**src/rtl/axi_gather_pkg.sv**
```systemverilog
// Shared constants, helper functions and count type for the AXI word gatherer.
package axi_gather_pkg;

    localparam logic [1:0] AXI_RESP_OKAY = 2'b00;
    localparam int         COUNT_W       = 16;

    typedef logic [COUNT_W-1:0] count_t;

    function automatic int wpb(input int beat_w, input int in_w);
        return beat_w / in_w;
    endfunction

    function automatic int bpv(input int count, input int wpb_n);
        return count / wpb_n;
    endfunction

endpackage

```
**src/rtl/axi_word_gather.sv**
```systemverilog
// Packs AXI R beats into DATA_COUNT-word vectors using a fill buffer plus an output buffer.
// Optional response checking is enabled with AXI_WORD_GATHER_RESP_CHECK_EN.
module axi_word_gather
    import axi_gather_pkg::*;
#(
    parameter int BEAT_WIDTH = 128,
    parameter int IN_WIDTH   = 64,
    parameter int DATA_COUNT = 8
) (
    input  logic                           clk,
    input  logic                           rst,
    input  logic                           s_rvalid,
    output logic                           s_rready,
    input  logic [BEAT_WIDTH-1:0]          s_rdata,
    input  logic [1:0]                     s_rresp,
    input  logic                           s_rlast,
    output logic                           m_valid,
    input  logic                           m_ready,
    output logic [DATA_COUNT*IN_WIDTH-1:0] m_data,
    output logic [$clog2(DATA_COUNT+1)-1:0] m_count,
    output logic                           m_err
);

    localparam int WPB = wpb(BEAT_WIDTH, IN_WIDTH);
    localparam int BPV = bpv(DATA_COUNT, WPB);
    localparam int VW  = DATA_COUNT * IN_WIDTH;
    localparam int CW  = $clog2(DATA_COUNT + 1);
    localparam int FCW = (BPV > 1) ? $clog2(BPV) : 1;

    if (BEAT_WIDTH % IN_WIDTH != 0) begin : g_chk_beat
        $error("axi_word_gather: BEAT_WIDTH must be a multiple of IN_WIDTH");
    end
    if (DATA_COUNT % WPB != 0) begin : g_chk_count
        $error("axi_word_gather: DATA_COUNT must be a multiple of BEAT_WIDTH/IN_WIDTH");
    end

    logic [VW-1:0]  r_fill_data;
    logic [FCW-1:0] r_fill_cnt;
    logic           r_fill_done;
    logic           r_m_valid;
    logic [VW-1:0]  r_m_data;
    logic [CW-1:0]  r_m_count;

    logic [VW-1:0]  w_fill_next;
    count_t         w_cnt_full;
    logic           w_accept;
    logic           w_complete;
    logic           w_slot_free;
    logic           w_load_held;
    logic           w_load_new;
    logic           w_fill_err_cur;
    logic           w_fill_err_next;
    logic           w_unused;

    assign s_rready    = !r_fill_done;
    assign w_accept    = s_rvalid && !r_fill_done;
    assign w_slot_free = !r_m_valid || m_ready;
    assign w_complete  = w_accept && ((r_fill_cnt == FCW'(BPV - 1)) || s_rlast);
    assign w_load_held = r_fill_done && w_slot_free;
    assign w_load_new  = w_complete && w_slot_free;

    // Words above the current beat stay zero because the fill buffer restarts cleared.
    always_comb begin
        w_fill_next = r_fill_data;
        for (int j = 0; j < WPB; j++) begin
            w_fill_next[(int'(r_fill_cnt) * WPB + j) * IN_WIDTH +: IN_WIDTH] =
                s_rdata[j * IN_WIDTH +: IN_WIDTH];
        end
    end

    // fill_cnt is frozen while a vector is held, so the same count serves both load paths.
    assign w_cnt_full = count_t'((int'(r_fill_cnt) + 1) * WPB);

`ifdef AXI_WORD_GATHER_RESP_CHECK_EN
    logic r_fill_err;
    logic r_m_err;

    assign w_fill_err_cur  = r_fill_err;
    assign w_fill_err_next = r_fill_err || (s_rresp != AXI_RESP_OKAY);
    assign m_err           = r_m_err;
    assign w_unused        = ^w_cnt_full[COUNT_W-1:CW];

    always_ff @(posedge clk) begin
        if (rst) begin
            r_fill_err <= 1'b0;
        end else if (w_load_held || w_load_new) begin
            r_fill_err <= 1'b0;
        end else if (w_accept) begin
            r_fill_err <= w_fill_err_next;
        end
    end

    always_ff @(posedge clk) begin
        if (rst) begin
            r_m_err <= 1'b0;
        end else if (w_load_held) begin
            r_m_err <= w_fill_err_cur;
        end else if (w_load_new) begin
            r_m_err <= w_fill_err_next;
        end
    end
`else
    assign w_fill_err_cur  = 1'b0;
    assign w_fill_err_next = 1'b0;
    assign m_err           = 1'b0;
    assign w_unused        = ^{s_rresp, w_cnt_full[COUNT_W-1:CW], w_fill_err_cur, w_fill_err_next};
`endif

    always_ff @(posedge clk) begin
        if (rst) begin
            r_fill_data <= '0;
            r_fill_cnt  <= '0;
            r_fill_done <= 1'b0;
        end else if (w_load_held || w_load_new) begin
            r_fill_data <= '0;
            r_fill_cnt  <= '0;
            r_fill_done <= 1'b0;
        end else if (w_complete) begin
            r_fill_data <= w_fill_next;
            r_fill_done <= 1'b1;
        end else if (w_accept) begin
            r_fill_data <= w_fill_next;
            r_fill_cnt  <= r_fill_cnt + FCW'(1);
        end
    end

    always_ff @(posedge clk) begin
        if (rst) begin
            r_m_valid <= 1'b0;
            r_m_data  <= '0;
            r_m_count <= '0;
        end else if (w_load_held) begin
            r_m_valid <= 1'b1;
            r_m_data  <= r_fill_data;
            r_m_count <= w_cnt_full[CW-1:0];
        end else if (w_load_new) begin
            r_m_valid <= 1'b1;
            r_m_data  <= w_fill_next;
            r_m_count <= w_cnt_full[CW-1:0];
        end else if (m_ready) begin
            r_m_valid <= 1'b0;
        end
    end

    assign m_valid = r_m_valid;
    assign m_data  = r_m_data;
    assign m_count = r_m_count;

endmodule

```
**config.mk**
```make
export PLATFORM = ihp-sg13g2
export DESIGN_NAME = axi_word_gather
export DESIGN_NICKNAME = d
export VERILOG_FILES = /design/src/rtl/axi_gather_pkg.sv /design/src/rtl/axi_word_gather.sv
export SDC_FILE = /design/constraint.sdc
export NUM_CORES = 2
export LEC_CHECK = 0
export BUFFER_PORTS_ARGS = -buffer_cell sg13g2_buf_2
export CAP_MARGIN = 20
export CORE_MARGIN = 24
export CORE_UTILIZATION = 45
export CTS_CLUSTER_DIAMETER = 40
export DETAILED_ROUTE_END_ITERATION = 10
export PLACE_DENSITY = 0.71
export SKIP_LAST_GASP = 1
export SYNTH_ARGS = -nofsm -noshare
export SYNTH_HDL_FRONTEND = slang
export SYNTH_SLANG_ARGS = --single-unit
```
**constraint.sdc**
```tcl
create_clock -name clk -period 1.5 [get_ports clk]
set_clock_uncertainty 0.1 [all_clocks]
set_input_delay 0.15 -clock clk [delete_from_list [all_inputs] [get_ports clk]]
set_output_delay 0.15 -clock clk [all_outputs]
set_load 0.01 [all_outputs]
```
==> results.md <==
- Crit-path most repeated cell: buf_2
- Period utilization: 1.01
- Worst Max-Slew Pin Slew: 0.235 ns
- Pint: 74.2 mW
- NumNets Final: 7934
- Area growth syn-to-layout: 39.6%
- Cells along the critical path: nor2b_2 -> buf_2 -> buf_8 -> o21ai_1 -> buf_2 -> buf_8 -> buf_2 -> buf_2 -> a22oi_1 -> a21oi_2
- Share of cells above drive strength 1: 0.239
- Via density: 5.90
- DRC Markers: 0
- Register area share after synthesis: 0.545
- Largest fanout on the critical path: 8
- Slowest stage delay, CP: 0.19 ns
- Slew margin rel.: 0.906
- Minimum clock period: 1.51 ns
- Total GRT Usage: 0.120
- Max-slew violations: 0
- Pwr dens: 702 nW/um^2
- CP Launch Type: flip-flop
- Failing checks: fanout limit, setup timing
- Die area: 252000 sq um
- Hold depth: 5
- Max-cap violations: 0
- Hold Path Class: in -> reg
- Pre-CTS setup slack: -0.337 ns
- Cells after Synth: 5343
- # rows: 119
- Total wire length: 249 mm
- Pre-antenna DRT Iters: 5
- Final worst slack: -0.0116 ns
- Via count: 47075
- Comb power frac: 0.079
- # IOs: 654
- Total congestion overflow: 0
- Clock sink total: 1031
- Crit end category: flip-flop
- Synth unique cells: 26
- YS warnings: 1
- H-tree lvl count: 5
- Slowest stage cell, crit path: dfrbpq_2
- Static leakage: 5880 nW
- Max VDD drop: 40.0 mV
- Die Y: 502 um
- Width of the die: 502 um
- Max frequency: 662 MHz
- Pins over their fanout limit: 1
- Gpl congestion: 0.577
- Synth Register Bits: 1031
- Largest net degree at the start of global routing: 17
- Design area: 129000 sq um
- Syn avg cell area: 17.4 sq um
- Initial antenna violation count: 2
- Status: finished, violations left
- N_taps: 0
- Switch share: 0.184
- IO buf count: 649
- Sw power: 16.7 mW
- Commonest non-fill, non-tap cell in the layout: tiehi
- Required @ worst endpoint: 1.70 ns
- Clock latency on the worst-skew pair: 0.43 ns
- Number of global-route vias before repair: 46213
- Worst reg2reg path depth: 10
- Routed WL per cell: 31.2 um
- Hold Vio Cnt, Final: 0
- Core Region: 204000 sq um
- CTS tree: done
- TritonCTS Buffers: 268
- Global-route wire length before repair: 355 mm
- Most frequent cells in the layout: 1031 x tiehi, 1027 x nand2_1, 1027 x dfrbpq_1
- Antenna cell count: 0
- Hpwl dp: 185 mm
- Setup-failing EPs final: 1
- Starting Density: 0.455
- Clock group share of total power: 0.485
- Clock-pin slew on the worst setup and hold paths: 0.02 ns
- Clock tree buffer depth: 4
- RSZ-0062 raised after global routing: true
- Arrival time at the worst endpoint: 1.71 ns
- CTS Root Cell: buf_16
- Post-Place Cell Area: 108000 sq um
- Mapped cell area: 92700 sq um
- Reg power frac: 0.436
- Setup CP Type: reg -> reg
- ANT nets after route: 0
- 1st-iter DRT viols: 3150
[worst max-delay path, delay by kind of cell, from the launching register on]
family / cells / cell delay, ns
compound gates: 3 / 0.37
buf+inv: 6 / 0.64
flops: 1 / 0.19
simple gates: 1 / 0.09
[per-stage QoR]
step            util  total power [mW]  hold WS (ns)  TNS (ns)  instances
2_1_floorplan      -              43.4         0.174         0       6374
3_3_place_gp   0.531              45.8         0.183    -72.99       7338
3_5_place_dp   0.532              45.9         0.188    -80.31       7352
4_1_cts        0.620              90.0        0.0163   -0.0431       7937
5_1_grt        0.635              92.9        0.0639    -20.62       7980
6_report       0.635              90.9         0.140   -0.0116       7980
[kinds of logic (layout without fill, tap and decap cells)]
family	after synthesis	in the layout	share of synthesized area
other	2	1033	0.000157
and+or+nand+nor	1570	1570	0.133
buffers and inverters	681	2287	0.0995
DFF	1031	1031	0.545
AOI/OAI and AO/OA	2059	2059	0.222
[sequential cells by signal, summed over array words and instances (netlist names)]
name	flops
m_data	512
r_fill_data	512
m_count	3
r_fill_cnt	2
m_valid	1
r_fill_done	1
[synth_stat cells (all sizes together)]
cell    count  share of area
a221oi      1        0.00016
nand2b      5        0.00055
inv         3        0.00025
buf       678          0.099
dfrbpq   1031           0.54
o21ai     518          0.051
a21oi    1028           0.11
or2         1        0.00012
nor2b       4        0.00051
nor3        3        0.00029
nand2    1031          0.081
nor2        9        0.00070
tiehi       1       0.000078
tielo       1       0.000078
and2      517          0.051
a22oi     512          0.060
[power by group through the flow]
stage / sequential (mW) / combinational, mW / clock, mW
after floorplan: 39.9 / 3.51 / 0
after global placement: 39.8 / 5.93 / 0
after detailed placement: 39.9 / 6.05 / 0
after CTS: 39.6 / 6.38 / 44.0
after global routing: 39.7 / 7.76 / 45.4
final: 39.6 / 7.16 / 44.1
[routing by layer]
| metal | wire, um | global-route usage | vias up | part of all wire |
|---|---|---|---|---|
| Metal1 | - | - | 23326 | - |
| Metal2 | 132000 | 0.302 | 22090 | 0.53 |
| Metal3 | 104000 | 0.184 | 1642 | 0.42 |
| Metal4 | 12900 | 0.00637 | 17 | 0.052 |
| Metal5 | 112 | 0.000134 | - | 0.00045 |
[final cells by class]
| type | instances | area [sq um] |
|---|---|---|
| Tie cell | 1033 | 7500 |
| Multi-Input combinational cell | 3629 | 33100 |
| Inverter | 3 | 23.6 |
| Timing Repair Buffer | 1833 | 22700 |
| Clock inverter | 100 | 789 |
| Sequential cell | 1031 | 50500 |
| Fill cell | 9428 | 74600 |
| Clock buffer | 351 | 14900 |
[path summary, 6_finish.rpt]
| path | from | end | slack, ns |
|---|---|---|---|
| worst min register to register | r_fill_data[25]$_SDFFE_PP0P_ | r_fill_data[25]$_SDFFE_PP0P_ | 0.19 |
| worst max register to register | m_valid$_SDFFE_PP0P_ | m_data[397]$_SDFFE_PP0P_ | -0.01 |
| worst max-delay path | m_valid$_SDFFE_PP0P_ | m_data[397]$_SDFFE_PP0P_ | -0.01 |
| worst min-delay path | rst | m_data[88]$_SDFFE_PP0P_ | 0.14 |
[repair_timing]
item / 4_1_cts / 5_1_grt
hold endpoints to repair: 1023 / 0
resized for setup: 27 / 324
pin swaps: 3 / 53
setup buffers: 4 / 43
hold buffers: 132 / 0
endpoints found under the setup margin: 864 / 718
No activity file was read; power rests on OpenSTA's default activity.
